--- src/rtl/regs_bank.sv ---
// regs_bank: parametrised control/status register bank.
// Masked RW bits, sticky W1C bits, key lock, registered response.
module regs_bank #(
  parameter int C_DAT_W = 8,
  parameter int C_ADR_W = 4,
  parameter int C_REGS  = 15,
  parameter logic [C_REGS*C_DAT_W-1:0] C_USEss     = '1,
  parameter logic [C_REGS*C_DAT_W-1:0] C_DEFAULTss = '0,
  parameter logic [C_REGS*C_DAT_W-1:0] C_W1Css     = '0,
  parameter logic [C_REGS-1:0]         C_PROTs     = '0,
  parameter logic [C_ADR_W-1:0]        C_LOCK_ADR  = '1,
  parameter logic [C_DAT_W-1:0]        C_KEY       = C_DAT_W'(8'hA5)
) (
  input  logic                      CK_i,
  input  logic                      XARST_i,
  input  logic                      RST_i,
  input  logic                      REQ_i,
  input  logic                      WT_i,
  input  logic [C_ADR_W-1:0]        ADRs_i,
  input  logic [C_DAT_W-1:0]        WDATs_i,
  input  logic [C_DAT_W-1:0]        WMSKs_i,
  input  logic [C_REGS*C_DAT_W-1:0] USR_WDATss_i,
  input  logic [C_REGS*C_DAT_W-1:0] USR_WTss_i,
  input  logic [C_REGS*C_DAT_W-1:0] USR_SETss_i,
  input  logic [C_REGS*C_DAT_W-1:0] RDATss_i,
  output logic [C_REGS*C_DAT_W-1:0] REGss_o,
  output logic                      ACK_o,
  output logic                      ERR_o,
  output logic [C_DAT_W-1:0]        RDATs_o,
  output logic                      LOCKED_o,
  output logic                      IRQ_o
);

  localparam int NB = C_REGS * C_DAT_W;
  localparam logic [C_ADR_W:0] REGS_A = (C_ADR_W + 1)'(C_REGS);
  localparam logic [NB-1:0] STICKY = C_W1Css & C_USEss;

  logic [NB-1:0]      regs_q;
  logic [NB-1:0]      regs_d;
  logic [NB-1:0]      view;
  logic [C_REGS-1:0]  hit;
  logic [C_REGS-1:0]  wen;
  logic               wr;
  logic               lock_hit;
  logic               in_range;
  logic               blocked;
  logic [C_DAT_W-1:0] rd_word;
  logic               rsp_err;
  logic [C_DAT_W-1:0] rsp_dat;
  logic               locked_q;
  logic               locked_d;
  logic               ack_q;
  logic               err_q;
  logic [C_DAT_W-1:0] rdat_q;
  logic               irq_q;

  assign wr       = REQ_i & WT_i;
  assign lock_hit = (ADRs_i == C_LOCK_ADR);
  assign in_range = ({1'b0, ADRs_i} < REGS_A);

  // Address decode: one-hot register hit, lock-protection gate
  always_comb begin
    hit = '0;
    for (int a = 0; a < C_REGS; a++) begin
      hit[a] = wr && !lock_hit && (ADRs_i == C_ADR_W'(a));
    end
    blocked = locked_q && |(hit & C_PROTs);
    wen     = blocked ? '0 : hit;
  end

  // Per-bit next value; unused bits are pinned to their default
  always_comb begin
    regs_d = regs_q;
    for (int a = 0; a < C_REGS; a++) begin
      for (int b = 0; b < C_DAT_W; b++) begin
        if (!C_USEss[a*C_DAT_W+b]) begin
          regs_d[a*C_DAT_W+b] = C_DEFAULTss[a*C_DAT_W+b];
        end else if (C_W1Css[a*C_DAT_W+b]) begin
          if (RST_i) begin
            regs_d[a*C_DAT_W+b] = C_DEFAULTss[a*C_DAT_W+b];
          end else if (USR_SETss_i[a*C_DAT_W+b]) begin
            regs_d[a*C_DAT_W+b] = 1'b1;
          end else if (wen[a] && WMSKs_i[b] && WDATs_i[b]) begin
            regs_d[a*C_DAT_W+b] = 1'b0;
          end
        end else begin
          if (wen[a] && WMSKs_i[b]) begin
            regs_d[a*C_DAT_W+b] = WDATs_i[b];
          end else if (RST_i) begin
            regs_d[a*C_DAT_W+b] = C_DEFAULTss[a*C_DAT_W+b];
          end else if (USR_WTss_i[a*C_DAT_W+b]) begin
            regs_d[a*C_DAT_W+b] = USR_WDATss_i[a*C_DAT_W+b];
          end
        end
      end
    end
  end

  // Read view: unused bits show default ORed with external status
  always_comb begin
    view    = regs_q | (~C_USEss & RDATss_i);
    rd_word = '0;
    for (int a = 0; a < C_REGS; a++) begin
      if (ADRs_i == C_ADR_W'(a)) begin
        rd_word = view[a*C_DAT_W +: C_DAT_W];
      end
    end
  end

  // Response payload and lock next state
  always_comb begin
    rsp_err  = 1'b0;
    rsp_dat  = '0;
    locked_d = locked_q;
    if (REQ_i) begin
      unique case (1'b1)
        lock_hit: begin
          if (!WT_i) begin
            rsp_dat = {{(C_DAT_W-1){1'b0}}, locked_q};
          end else if (WDATs_i == C_KEY) begin
            locked_d = 1'b0;
          end else if (WDATs_i[0]) begin
            locked_d = 1'b1;
          end
        end
        in_range: begin
          rsp_err = WT_i & blocked;
          rsp_dat = WT_i ? '0 : rd_word;
        end
        default: begin
          rsp_err = 1'b1;
        end
      endcase
    end
  end

  // Register storage
  always_ff @(posedge CK_i) begin
    if (!XARST_i) begin
      regs_q <= C_DEFAULTss;
    end else begin
      regs_q <= regs_d;
    end
  end

  // Lock state, bus response and interrupt summary
  always_ff @(posedge CK_i) begin
    if (!XARST_i) begin
      locked_q <= 1'b0;
      ack_q    <= 1'b0;
      err_q    <= 1'b0;
      rdat_q   <= '0;
      irq_q    <= 1'b0;
    end else begin
      locked_q <= locked_d;
      ack_q    <= REQ_i;
      err_q    <= rsp_err;
      rdat_q   <= rsp_dat;
      irq_q    <= |(regs_q & STICKY);
    end
  end

  assign REGss_o  = regs_q;
  assign ACK_o    = ack_q;
  assign ERR_o    = err_q;
  assign RDATs_o  = rdat_q;
  assign LOCKED_o = locked_q;
  assign IRQ_o    = irq_q;

endmodule

--- config.mk ---
export PLATFORM = asap7
export DESIGN_NAME = regs_bank
export DESIGN_NICKNAME = d
export VERILOG_FILES = /design/src/rtl/regs_bank.sv
export SDC_FILE = /design/constraint.sdc
export NUM_CORES = 1
export LEC_CHECK = 0
export BUFFER_PORTS_ARGS = -buffer_cell BUFx3_ASAP7_75t_R
export CAP_MARGIN = 20
export CORE_ASPECT_RATIO = 0.5
export CORE_MARGIN = 1.2
export CORE_UTILIZATION = 40
export CORNER = WC
export CTS_CLUSTER_SIZE = 25
export DETAILED_ROUTE_END_ITERATION = 10
export GPL_ROUTABILITY_DRIVEN = 0
export HOLD_SLACK_MARGIN = 15.0
export PLACE_DENSITY_LB_ADDON = 0.15
export SLEW_MARGIN = 20
export SYNTH_ARGS = -nofsm -noshare
export SYNTH_HDL_FRONTEND = slang
export SYNTH_SLANG_ARGS = --single-unit
--- constraint.sdc ---
# times in ps, capacitances in fF
create_clock -name CK_i -period 645 [get_ports CK_i]
set_input_delay 129 -clock CK_i [delete_from_list [all_inputs] [get_ports CK_i]]
set_output_delay 129 -clock CK_i [all_outputs]
set_load 1 [all_outputs]
[Yosys cells after proc, flatten, opt, wreduce, memory -nomap -nowiden]
Cells that the tools add are included.
Cells by class
  mux-type cells: 381
  reduce and logical (&&, ||, !) cells: 262
  equality and inequality tests: 16
  bitwise gates (word level): 1
  magnitude comparators: 1
Operators with widths (number)
  two-way mux 1 bit: 364
  nonzero test 3 bit: 120
  logical AND 1 bit: 136
  two-way mux 8 bit: 16
  == test 4 bit, second input constant: 8
  == test 4 x 3 -> 1 bit, second input constant: 4
  case mux 8 bit (2 select lines): 1
  == test 4 x 2 -> 1 bit, second input constant: 2
  == test 8 bit, second input constant: 1
  == test 4 x 1 -> 1 bit, second input constant: 1
  logical NOT 4 bit: 1
  less-than comparator 4 bit, second input constant: 1
  AND reduction 4 bit: 1
  AND reduction 2 bit: 1
  nonzero test 2 bit: 1
  OR reduction 2 bit: 1
  bitwise AND 1 bit: 1
  logical NOT 1 bit: 1
Word-level totals
  output and inout bits: 132
  register bits: 131
  logic and storage cells: 785
  input port bits: 505

[Logic depth before layout (Yosys ltp)]
Gate-level depths: netlist of run 1.
  depth in word-level cells: 18
  mapped depth: 8
  mapped depth without buffers: 6

[Worst setup path before layout of run 1]
No wires, ideal clock.
  path kind: input to register
  from: input port ADRs_i[2]
  to: register regs_q[88] (netlist: REGss_o[88])
  library setup time: 28.3 ps
  stages on the path: 8
  required time: 616.7 ps
  setup slack: 176.7 ps
  arrival time: 440.0 ps
  buffers on the path: 2
  cell sequence: BUFx6f -> INVx3 -> AND2x2 -> AND3x1 -> AND2x4 -> BUFx3 -> AND3x1 -> OA21x2
On the way
  cells in the longest elaborated chain, start to end: 6
  elaborated cells on any way between the ends: 8
  those cells by class: eq/ne (2); mux (1); reduce/logical (5)
RTL lines
  from (decl): RTL line 19  | input logic [C_ADR_W-1:0] ADRs_i,
  == test 4 bit: RTL line 58  | assign lock_hit = (ADRs_i == C_LOCK_ADR);
  logical NOT 1 bit: RTL line 65  | hit[a] = wr && !lock_hit && (ADRs_i == C_ADR_W'(a));
  logical AND 1 bit: RTL line 65
  logical AND 1 bit (*): RTL line 65
  logical AND 1 bit (*): RTL line 87  | if (wen[a] && WMSKs_i[b]) begin
  nonzero test 3 bit (no line) / two-way mux 1 bit (equally long branches)
  to (signal assigned): RTL line 140  | regs_q <= C_DEFAULTss;
  to (signal assigned): RTL line 142  | regs_q <= regs_d;
  to (decl): RTL line 38  | logic [NB-1:0] regs_q;
Mark *: on every way between the ends. The rest lies on a longest branch, timed or not.
A chain may end at the register's enable or synchronous reset.

[Worst setup path after layout of run 1]
  from: input port ADRs_i[3]
  to: register regs_q[56] (netlist: REGss_o[56])
Same word-level chain as after synthesis.

==> results_tabular.tex, run 1 <==
\begin{tabular}{lr}
\hline
Metric & Value \\
\hline
\multicolumn{2}{l}{\textbf{Global route}} \\
\quad Global-route usage over all layers & 0.134 \\
\quad Sum of overflow across all layers after global routing & 0 \\
\quad Maximum number of pins on one net before global-route repair & 91 \\
\quad Global-route wire length before repair & approximately 7.3 mm \\
\quad Via count of the first global-routing pass & roughly 12k \\
\multicolumn{2}{l}{\textbf{Critical path}} \\
\quad Worst-path maximum fanout & 19 \\
\quad Element type at the critical path end & register \\
\quad Worst setup path class & in2reg \\
\quad Worst Reg-to-Reg Cells & 5 \\
\quad Req. time, crit path & 741 ps \\
\quad Arrival time of the worst setup path & around 600 ps \\
\quad Startpoint class of the critical path & primary input \\
\multicolumn{2}{l}{\textbf{Logic synthesis}} \\
\quad Mean cell area of the mapped netlist & 0.119 sq um \\
\quad Share of synthesized registers carrying an async set or reset & 0 \\
\quad Most common library cells after synthesis & OA21x2\_ASAP7\_75t\_R, INVx1\_ASAP7\_75t\_R, AND3x1\_ASAP7\_75t\_R \\
\quad Predominant post-synthesis flop cell & DFFHQNx1\_ASAP7\_75t\_R \\
\quad Synth Instances & around 1.2k \\
\quad Sequential area share after synthesis & 0.272 \\
\quad Top cells by area in the synthesized netlist & DFFHQNx1\_ASAP7\_75t\_R, OA21x2\_ASAP7\_75t\_R, AOI211x1\_ASAP7\_75t\_R, AND3x1\_ASAP7\_75t\_R, NAND2x1\_ASAP7\_75t\_R \\
\quad Total of flip-flops plus latches after synthesis & between 100 and 150 \\
\quad Unique cell type count in the Yosys netlist & 34 \\
\quad Yosys top cell area share & 0.272 \\
\quad Yosys top cell by area & DFFHQNx1\_ASAP7\_75t\_R \\
\quad Netlist area before placement & 139 sq um \\
\quad Number of synthesis warnings & 1 \\
\quad Most repeated cell in the gate-level netlist after synthesis & OA21x2\_ASAP7\_75t\_R \\
\multicolumn{2}{l}{\textbf{Power and ir drop}} \\
\quad Switching part of the total power & 0.254 \\
\quad Sequential group share of total power & 0.328 \\
\quad Peak supply drop & 2.02 mV \\
\quad Combinational Power Share & 0.201 \\
\quad Reported net switching power & 158 uW \\
\quad Power density relative to cell area & 3460 mW/mm\^{}2 \\
\quad Cell internal power dissipation & 461 uW \\
\quad Post-layout power & 621 uW \\
\quad Leakage power summed over all cells & around 2400 nW \\
\quad Part of the power in the clock network & 0.471 \\
\multicolumn{2}{l}{\textbf{Drt}} \\
\quad Number of search-and-repair iterations in the first detailed-routing pass & 5 \\
\quad Antenna-violating nets left & 0 \\
\quad Via count normalized by instance count & 8.12 \\
\quad Wire length per cell & 3.18 um \\
\quad First DRT Iteration DRCs & around 270 \\
\quad Aggregate routed wire length & 5.18 mm \\
\quad DR DRC count & 0 \\
\quad Total via count in the routed design & approximately 13k \\
\multicolumn{2}{l}{\textbf{Clocking}} \\
\quad Clock Pin Slew Worst Setup and Hold Paths & 18 ps \\
\quad Clock tree from TritonCTS & built \\
\quad Cts bufs inserted & 17 \\
\quad Number of buffers inserted to repair setup after CTS & 0 \\
\quad CTS hold repair buffers & 0 \\
\quad Cell chosen for the clock root & BUFx8\_ASAP7\_75t\_R \\
\quad H-tree Lvls & 4 \\
\quad Total clock sinks & 130 \\
\quad Clock network latency to the later pin of the worst-skew pair & 116 ps \\
\quad Post-CTS sizing & 0 \\
\quad Maximum buffer depth of the clock tree & 2 \\
\multicolumn{2}{l}{\textbf{Placed design}} \\
\quad Port bufs & between 300 and 400 \\
\quad Dpl ws & 63.7 ps \\
\quad Detailed-placement wirelength estimate & 4.05 mm \\
\multicolumn{2}{l}{\textbf{Floorplan}} \\
\quad Area enclosed by the die boundary & 449 sq um \\
\quad Horizontal extent of the die & 28.8 um \\
\quad Number of cell rows & 48 \\
\quad Ports placed on the boundary & 637 \\
\quad Core region area & 342 sq um \\
\quad Starting Density & 0.408 \\
\quad DIE HEIGHT & between 15 and 20 um \\
\multicolumn{2}{l}{\textbf{Timing}} \\
\quad Share of the cycle needed by the critical path after routing & 0.765 \\
\quad Final setup viols & 0 \\
\quad Post-route worst setup slack & 152 ps \\
\quad Fin crit period & a little under 500 ps \\
\quad Measured slew at the worst slew-check pin & 224 ps \\
\quad Worst slack on hold paths & 49.2 ps \\
\quad Setup TNS Final & 0 ps \\
\quad Clock Skews & 9.46 ps \\
\quad Remaining max-slew budget at the tightest pin & 0.300 \\
\quad Number of hold violations in the final report & 0 \\
\quad Achievable clock frequency & 2030 MHz \\
\quad Number of pins with negative max-slew slack in the final report & 0 \\
\quad Setup repair after global routing missed its margin & false \\
\multicolumn{2}{l}{\textbf{Layout}} \\
\quad Fraction of final layout cells sized beyond drive strength 1 & 0.510 \\
\quad Post-route core utilization & 0.526 \\
\quad Antenna Cells & 0 \\
\quad Fin nets & 2004 \\
\quad Area added between synthesis and finish & 28.8\% \\
\quad Fillers & 1784 \\
\multicolumn{2}{l}{\textbf{Run status}} \\
\quad Run status & finished, final reports clean \\
\multicolumn{2}{l}{\textbf{Min path}} \\
\quad Hold/Removal Path Class & in2reg \\
\quad Min-Delay Path Depth & 2 \\
\multicolumn{2}{l}{\textbf{Flow run}} \\
\quad Maximum Capacitance Violations & 0 \\
\hline
\end{tabular}
==> cells by family after synthesis <==
logic type / count (synthesis) / synth area share
compound gates: 454 / 0.408
other cells: 1 / 0.000314
simple gates: 350 / 0.223
flops: 130 / 0.272
buf+inv: 234 / 0.0967
==> path summary, 6_finish.rpt <==
path / end / slack, ps / start
worst max-delay path: REGss_o[56]$_SDFFE_PN0P_ / 152 / ADRs_i[3]
worst max register to register: RDATs_o[1]$_SDFF_PN0_ / 258 / REGss_o[1]$_SDFFE_PN0P_
worst min-delay path: ACK_o$_SDFF_PN0_ / 49 / REQ_i
worst min register to register: RDATs_o[5]$_SDFF_PN0_ / 114 / REGss_o[93]$_SDFFE_PN0P_
==> sequential cells by signal (all words and copies together), names as in the netlist <==
name,cells
LOCKED_o,1
ACK_o,1
REGss_o,120
RDATs_o,8
==> power by group through the flow <==
stage / clock network [mW] / registers, mW / logic (mW)
floorplan: 0 / 0.206 / 0.0712
global placement: 0 / 0.209 / 0.123
detailed placement: 0 / 0.209 / 0.123
CTS: 0.292 / 0.203 / 0.124
global route: 0.298 / 0.204 / 0.130
finish: 0.293 / 0.203 / 0.125
==> layout by cell type (no fill, tap or decap), types with 6 or more instances in the layout <==
cell type / synthesis / routed
OA211x2_ASAP7_75t_R: 19 / 19
AND3x1_ASAP7_75t_R: 131 / 131
DFFHQNx1_ASAP7_75t_R: 130 / 130
OA21x2_ASAP7_75t_R: 257 / 257
OA222x2_ASAP7_75t_R: 6 / 6
AO21x1_ASAP7_75t_R: 17 / 17
OR3x1_ASAP7_75t_R: 22 / 22
BUFx2_ASAP7_75t_R: 84 / 10
BUFx16f_ASAP7_75t_R: 0 / 18
OR2x2_ASAP7_75t_R: 12 / 12
BUFx3_ASAP7_75t_R: 8 / 393
AND4x1_ASAP7_75t_R: 7 / 7
AO221x1_ASAP7_75t_R: 11 / 11
AOI211x1_ASAP7_75t_R: 120 / 120
OR4x1_ASAP7_75t_R: 11 / 11
INVx1_ASAP7_75t_R: 136 / 136
NAND2x1_ASAP7_75t_R: 130 / 130
AND2x2_ASAP7_75t_R: 26 / 26
NOR2x1_ASAP7_75t_R: 6 / 6
==> critical path, stage by stage <==
cell,delay [ps]
BUFx3_ASAP7_75t_R,46
INVx1_ASAP7_75t_R,88
AND2x2_ASAP7_75t_R,61
AND4x1_ASAP7_75t_R,138
AOI211x1_ASAP7_75t_R,69
OA21x2_ASAP7_75t_R,51
==> stage by stage <==
step	area [sq um]	instances
2_1_floorplan	140	1170
6_report	180	1632
3_3_place_gp	171	1599
5_1_grt	180	1632
4_1_cts	179	1630
3_5_place_dp	171	1599
==> cell type report <==
| class | count | area (sq um) | area share |
|---|---|---|---|
| flip-flops and latches | 130 | 37.9 | 0.211 |
| well taps | 121 | 3.53 | 0.0196 |
| clock inverters | 3 | 0.262 | 0.00146 |
| inverters | 138 | 6.08 | 0.0339 |
| multi-input cells | 804 | 88.0 | 0.490 |
| tie cells | 2 | 0.0875 | 0.000487 |
| repair buffers | 406 | 36.0 | 0.201 |
| clock buffers | 28 | 7.68 | 0.0428 |
==> layer usage <==
| layer | track usage | wire length (um) | vias to the layer above |
|---|---|---|---|
| M7 | 0 | 0 | - |
| M6 | 0 | 0 | 0 |
| M5 | 0.0653 | 437 | 0 |
| M4 | 0.0633 | 705 | 331 |
| M3 | 0.243 | 2190 | 1200 |
| M2 | 0.288 | 1850 | 6914 |
| M1 | - | - | 4801 |
(Power assumes the default switching activity.)
==> run 2: changes to the inputs <==
Clock period 645 ps to 395 ps, I/O delays scaled along.
==> results_tabular.tex, run 2 (synthesis gave the netlist of run 1 again) <==
\begin{tabular}{lr}
\hline
Metric & Value \\
\hline
\multicolumn{2}{l}{\textbf{Clocking}} \\
\quad Cell chosen for the clock root & BUFx8\_ASAP7\_75t\_R \\
\quad Cts bufs inserted & 17 \\
\quad Total clock sinks & 130 \\
\quad Post-CTS sizing & 0 \\
\quad Clock tree from TritonCTS & built \\
\quad Clock network latency to the later pin of the worst-skew pair & between 100 and 150 ps \\
\quad Number of buffers inserted to repair setup after CTS & 0 \\
\quad Clock Pin Slew Worst Setup and Hold Paths & a little under 20 ps \\
\quad H-tree Lvls & 4 \\
\quad Maximum buffer depth of the clock tree & 2 \\
\multicolumn{2}{l}{\textbf{Layout}} \\
\quad Largest register FFs & 120 \\
\quad Area occupied by multi-input gates & between 80 and 90 sq um \\
\quad Fillers & 1744 \\
\quad Fraction of final layout cells sized beyond drive strength 1 & 0.539 \\
\quad Fin nets & 2089 \\
\quad Area added between synthesis and finish & 34.7\% \\
\quad Most frequent standard cell in the layout excluding fill and tap cells & BUFx3\_ASAP7\_75t\_R \\
\quad Register cell area after layout & 37.9 sq um \\
\quad Commonest non-fill, non-tap cells in the layout & BUFx3\_ASAP7\_75t\_R, OA21x2\_ASAP7\_75t\_R, INVx1\_ASAP7\_75t\_R \\
\quad Antenna Cells & 0 \\
\multicolumn{2}{l}{\textbf{Timing}} \\
\quad Setup TNS Final & 0 ps \\
\quad Final setup viols & 0 \\
\quad Achievable clock frequency & 2620 MHz \\
\quad Setup repair after global routing missed its margin & false \\
\quad Remaining max-slew budget at the tightest pin & 0.341 \\
\quad Clock Skews & 9.89 ps \\
\quad Measured slew at the worst slew-check pin & between 200 and 250 ps \\
\quad Number of hold violations in the final report & 0 \\
\quad Fin crit period & 381 ps \\
\quad Post-route worst setup slack & 14.0 ps \\
\quad Share of the cycle needed by the critical path after routing & 0.965 \\
\quad Number of pins with negative max-slew slack in the final report & 0 \\
\quad Worst slack on hold paths & 27.9 ps \\
\multicolumn{2}{l}{\textbf{Drt}} \\
\quad Total via count in the routed design & roughly 14k \\
\quad Routed wl M3 & 2.30 mm \\
\quad Via count normalized by instance count & 7.91 \\
\quad Antenna-violating nets left & 0 \\
\quad First DRT Iteration DRCs & 208 \\
\quad Number of search-and-repair iterations in the first detailed-routing pass & 4 \\
\quad Wire length on M2 & 1.83 mm \\
\quad M4 Routed Length & around 740 um \\
\quad Aggregate routed wire length & roughly 5.3 mm \\
\quad DR DRC count & 0 \\
\quad Wire length per cell & 3.07 um \\
\multicolumn{2}{l}{\textbf{Floorplan}} \\
\quad Core region area & between 300 and 400 sq um \\
\quad Number of cell rows & 48 \\
\quad DIE HEIGHT & between 15 and 20 um \\
\quad Horizontal extent of the die & 28.8 um \\
\quad Area enclosed by the die boundary & 449 sq um \\
\quad Ports placed on the boundary & 637 \\
\quad Starting Density & 0.408 \\
\multicolumn{2}{l}{\textbf{Placed design}} \\
\quad Port bufs & 394 \\
\quad Detailed-placement wirelength estimate & 4.18 mm \\
\quad Dpl ws & -48.7 ps \\
\multicolumn{2}{l}{\textbf{Critical path}} \\
\quad Crit Reg-Reg Startpoint & REGss\_o[1]\$\_SDFFE\_PN0P\_ \\
\quad Critical path's slowest cell & DFFHQNx1\_ASAP7\_75t\_R \\
\quad Startpoint class of the critical path & register \\
\quad Worst R2R Setup Slack & about 14 ps \\
\quad Cell breakdown of the critical path & OA21x2 > OA33x2 > OA211x2 > OA211x2 > OAI22x1 \\
\quad Worst setup path class & reg2reg \\
\quad Crit-path leading delay family & compound AO/OA/AOI/OAI gates \\
\quad Arrival time of the worst setup path & roughly 460 ps \\
\quad Critical path buffers and inverters & 0 \\
\quad Worst-path maximum fanout & 3 \\
\quad Worst Reg-to-Reg Cells & 5 \\
\quad Delay of the slowest critical-path stage & 93 ps \\
\quad Cell with the most instances on the worst path & OA211x2\_ASAP7\_75t\_R \\
\quad Req. time, crit path & 475 ps \\
\quad Element type at the critical path end & register \\
\quad Reg-to-Reg End & RDATs\_o[1]\$\_SDFF\_PN0\_ \\
\multicolumn{2}{l}{\textbf{Min path}} \\
\quad Endpoint of the worst hold-timing path & ACK\_o\$\_SDFF\_PN0\_ \\
\quad Min-Delay Path Depth & 3 \\
\quad Hold/Removal Path Class & in2reg \\
\quad Startpoint of the lowest-slack hold path & REQ\_i \\
\multicolumn{2}{l}{\textbf{Global route}} \\
\quad Global-route wire length before repair & 7.40 mm \\
\quad Sum of overflow across all layers after global routing & 0 \\
\quad Global-route usage over all layers & 0.136 \\
\quad Via count of the first global-routing pass & between 10k and 15k \\
\quad Maximum number of pins on one net before global-route repair & 86 \\
\multicolumn{2}{l}{\textbf{Power and ir drop}} \\
\quad Post-layout power & 1.03 mW \\
\quad Power density relative to cell area & 5470 mW/mm\^{}2 \\
\quad Leakage power summed over all cells & 2630 nW \\
\quad Peak supply drop & 3.36 mV \\
\multicolumn{2}{l}{\textbf{Run status}} \\
\quad Run status & finished, final reports clean \\
\multicolumn{2}{l}{\textbf{Flow run}} \\
\quad Maximum Capacitance Violations & 0 \\
\hline
\end{tabular}
run 2: cell count changes in the layout (fill, tap and decap cells not counted), sizes merged:
cell and change:
INV +2, CKINVDC +1, BUF +83
run 2: worst max path at each step:
stage	startpoint	endpoint	slack (ps)	cells after the start
CTS	REGss_o[1]$_SDFFE_PN0P_	RDATs_o[1]$_SDFF_PN0_	15	5
finish	REGss_o[1]$_SDFFE_PN0P_	RDATs_o[1]$_SDFF_PN0_	14	5
floorplan	ADRs_i[2]	RDATs_o[1]$_SDFF_PN0_	-19	8
detailed placement	ADRs_i[2]	RDATs_o[1]$_SDFF_PN0_	-49	7
global placement	ADRs_i[1]	RDATs_o[1]$_SDFF_PN0_	-49	7
global route	REGss_o[1]$_SDFFE_PN0P_	RDATs_o[1]$_SDFF_PN0_	12	5
run 2: cell type report:
type / count / share of cell area
clock buffer: 26 / 0.0397
clock inverter: 6 / 0.00411
inverter: 138 / 0.0324
multi-input combinational: 804 / 0.470
sequential: 130 / 0.202
tap: 121 / 0.0188
tie: 2 / 0.000466
timing repair buffer: 491 / 0.233
run 2: metal layers:
layer  up-vias  global-route usage  share of wire
M1        4972                   -              -
M2        7109               0.288           0.35
M3        1174               0.251           0.44
M4         334              0.0694           0.14
M5           2              0.0614          0.074
M6           0                   0        0.00057
M7           -                   0              0
run 2: what timing repair did:
item / 4_1_cts / 5_1_grt
hold endpoints to repair: 8 / 0
setup endpoints to repair: 0 / 0
hold buffers: 2 / 0
run 2: stage by stage:
step,instance area (sq um),cells,utilization
3_3_place_gp,179,1684,0.525
6_report,188,1718,0.550
5_1_grt,188,1718,0.550
4_1_cts,188,1718,0.550
3_5_place_dp,179,1684,0.525
2_1_floorplan,140,1170,-
run 2: worst min-delay path: stages:
cell,delay (ps)
BUFx2_ASAP7_75t_R,24
BUFx3_ASAP7_75t_R,26
AND2x2_ASAP7_75t_R,31
run 2: where the power goes:
group | internal, mW | switching (mW)
combinational | 0.114 | 0.0985
sequential | 0.321 | 0.0104
clock | 0.322 | 0.159
==> run 3: changes to the inputs <==
Settings changed: CORE_UTILIZATION 40 to 34.
==> results_tabular.tex, run 3 (synthesis gave the netlist of run 1 again) <==
\begin{tabular}{lr}
\hline
Metric & Value \\
\hline
\multicolumn{2}{l}{\textbf{Run status}} \\
\quad Run status & finished, final reports clean \\
\multicolumn{2}{l}{\textbf{Layout}} \\
\quad Area added between synthesis and finish & 33.2\% \\
\quad Register cell area after layout & about 38 sq um \\
\quad Largest register FFs & 120 \\
\quad Fin nets & 2077 \\
\quad Area occupied by multi-input gates & 88.2 sq um \\
\quad Fillers & 2190 \\
\quad Commonest non-fill, non-tap cells in the layout & BUFx3\_ASAP7\_75t\_R, OA21x2\_ASAP7\_75t\_R, INVx1\_ASAP7\_75t\_R \\
\quad Number of cells in the finished layout apart from fillers & 1716 \\
\quad Fraction of final layout cells sized beyond drive strength 1 & 0.535 \\
\quad Post-route core utilization & 0.463 \\
\quad Most frequent standard cell in the layout excluding fill and tap cells & BUFx3\_ASAP7\_75t\_R \\
\quad Cell area after layout & 186 sq um \\
\quad Antenna Cells & 0 \\
\multicolumn{2}{l}{\textbf{Global route}} \\
\quad Most used routing layer & M2 \\
\quad Global-route wire length before repair & 7.68 mm \\
\quad M2 demand-to-capacity share in global routing & 0.261 \\
\quad Via count of the first global-routing pass & 12.8k \\
\quad Maximum number of pins on one net before global-route repair & 79 \\
\quad Global-route usage over all layers & 0.123 \\
\quad GR Util M3 & 0.230 \\
\quad Sum of overflow across all layers after global routing & 0 \\
\quad GR M4 Demand/Resource & 0.0474 \\
\multicolumn{2}{l}{\textbf{Critical path}} \\
\quad Crit Reg-Reg Startpoint & REGss\_o[1]\$\_SDFFE\_PN0P\_ \\
\quad Arrival time of the worst setup path & 463 ps \\
\quad Reg-to-Reg End & RDATs\_o[1]\$\_SDFF\_PN0\_ \\
\quad Worst setup path class & reg2reg \\
\quad Worst R2R Setup Slack & approximately 18 ps \\
\quad Req. time, crit path & 481 ps \\
\quad Startpoint class of the critical path & register \\
\quad Worst Reg-to-Reg Cells & 5 \\
\quad Element type at the critical path end & register \\
\quad Worst-path maximum fanout & 3 \\
\multicolumn{2}{l}{\textbf{Drt}} \\
\quad Number of search-and-repair iterations in the first detailed-routing pass & 4 \\
\quad Wire length per cell & roughly 3.2 um \\
\quad Antenna-violating nets left & 0 \\
\quad Total via count in the routed design & 13.5k \\
\quad DR DRC count & 0 \\
\quad Via count normalized by instance count & 7.89 \\
\quad First DRT Iteration DRCs & 277 \\
\quad Aggregate routed wire length & 5.41 mm \\
\multicolumn{2}{l}{\textbf{Floorplan}} \\
\quad Ports placed on the boundary & 637 \\
\quad Number of cell rows & 52 \\
\quad Horizontal extent of the die & slightly above 30 um \\
\quad Core region area & $\sim$400 sq um \\
\quad Area enclosed by the die boundary & 519 sq um \\
\quad Starting Density & 0.348 \\
\quad DIE HEIGHT & $\sim$17 um \\
\multicolumn{2}{l}{\textbf{Min path}} \\
\quad Startpoint of the lowest-slack hold path & USR\_WTss\_i[89] \\
\quad Min-Delay Path Depth & 4 \\
\quad Hold/Removal Path Class & in2reg \\
\quad Endpoint of the worst hold-timing path & REGss\_o[89]\$\_SDFFE\_PN0P\_ \\
\multicolumn{2}{l}{\textbf{Timing}} \\
\quad Remaining max-slew budget at the tightest pin & 0.227 \\
\quad Measured slew at the worst slew-check pin & 247 ps \\
\quad Final setup viols & 0 \\
\quad Fin crit period & 377 ps \\
\quad Share of the cycle needed by the critical path after routing & 0.955 \\
\quad Worst slack on hold paths & 34.4 ps \\
\quad Post-route worst setup slack & 17.9 ps \\
\quad Clock Skews & 12.7 ps \\
\quad Number of hold violations in the final report & 0 \\
\quad Number of pins with negative max-slew slack in the final report & 0 \\
\quad Setup repair after global routing missed its margin & false \\
\quad Achievable clock frequency & 2650 MHz \\
\multicolumn{2}{l}{\textbf{Clocking}} \\
\quad Post-CTS sizing & 0 \\
\quad Clock tree from TritonCTS & built \\
\quad Cts bufs inserted & 17 \\
\quad Clock Pin Slew Worst Setup and Hold Paths & between 20 and 25 ps \\
\quad Maximum buffer depth of the clock tree & 2 \\
\quad CTS hold repair buffers & 2 \\
\quad H-tree Lvls & 4 \\
\quad Total clock sinks & 130 \\
\quad Number of buffers inserted to repair setup after CTS & 0 \\
\quad Clock network latency to the later pin of the worst-skew pair & about 120 ps \\
\quad Cell chosen for the clock root & BUFx8\_ASAP7\_75t\_R \\
\multicolumn{2}{l}{\textbf{Power and ir drop}} \\
\quad Power density relative to cell area & between 5000 and 6000 mW/mm\^{}2 \\
\quad Leakage power summed over all cells & between 2000 and 3000 nW \\
\quad Peak supply drop & 3.49 mV \\
\multicolumn{2}{l}{\textbf{Placed design}} \\
\quad Number of placed instances with taps included & between 1.5k and 2k \\
\quad Port bufs & $\sim$400 \\
\quad Dpl ws & -59.6 ps \\
\quad Detailed-placement wirelength estimate & 4.33 mm \\
\quad Post-place instance area & 178 sq um \\
\multicolumn{2}{l}{\textbf{Flow run}} \\
\quad Maximum Capacitance Violations & 0 \\
\hline
\end{tabular}
-- run 3: changes by cell type in the layout (fill, tap and decap cells not counted), sizes merged --
cell | previous run | this run
BUF | 517 | 499
INV | 143 | 149
-- run 3: layer usage --
layer,vias up,share of wire,routed length [um]
M1,4948,-,-
M2,7155,0.36,1920
M3,1073,0.44,2380
M4,366,0.11,606
M5,2,0.093,503
M6,0,0,0
M7,-,0,0
-- run 3: area by class of cell --
class	instances	share of cell area
Multi-Input combinational cell	804	0.475
Clock buffer	20	0.0319
Tie cell	2	0.000471
Timing Repair Buffer	479	0.228
Tap cell	131	0.0206
Clock inverter	12	0.00745
Inverter	138	0.0327
Sequential cell	130	0.204
-- run 3: critical path, cell delays in order (launching register included) --
cell	delay, ps
DFFHQNx1_ASAP7_75t_R	93
OA21x2_ASAP7_75t_R	45
OA33x2_ASAP7_75t_R	56
OA211x2_ASAP7_75t_R	68
OA211x2_ASAP7_75t_R	58
OAI22x1_ASAP7_75t_R	29
-- run 3: how the worst max path moves through the flow --
stage	startpoint	depth (start not counted)	endpoint	slack (ps)
after floorplan	ADRs_i[2]	8	RDATs_o[1]$_SDFF_PN0_	-19
after global placement	ADRs_i[2]	7	RDATs_o[1]$_SDFF_PN0_	-60
after detailed placement	ADRs_i[2]	7	RDATs_o[1]$_SDFF_PN0_	-60
after CTS	REGss_o[1]$_SDFFE_PN0P_	5	RDATs_o[1]$_SDFF_PN0_	22
after global routing	REGss_o[1]$_SDFFE_PN0P_	5	RDATs_o[1]$_SDFF_PN0_	14
final	REGss_o[1]$_SDFFE_PN0P_	5	RDATs_o[1]$_SDFF_PN0_	18
-- run 3: power breakdown --
group          internal (mW)  switching [mW]
registers              0.321          0.0103
logic                  0.111          0.0979
clock network          0.266           0.164
total                  0.698           0.272
-- run 3: through the flow --
step | TNS, ps | total power [mW]
5_1_grt | 0 | 0.995
4_1_cts | 0 | 0.974
3_3_place_gp | -2671 | 0.550
6_report | 0 | 0.973
3_5_place_dp | -2739 | 0.551
2_1_floorplan | -35.5 | 0.453
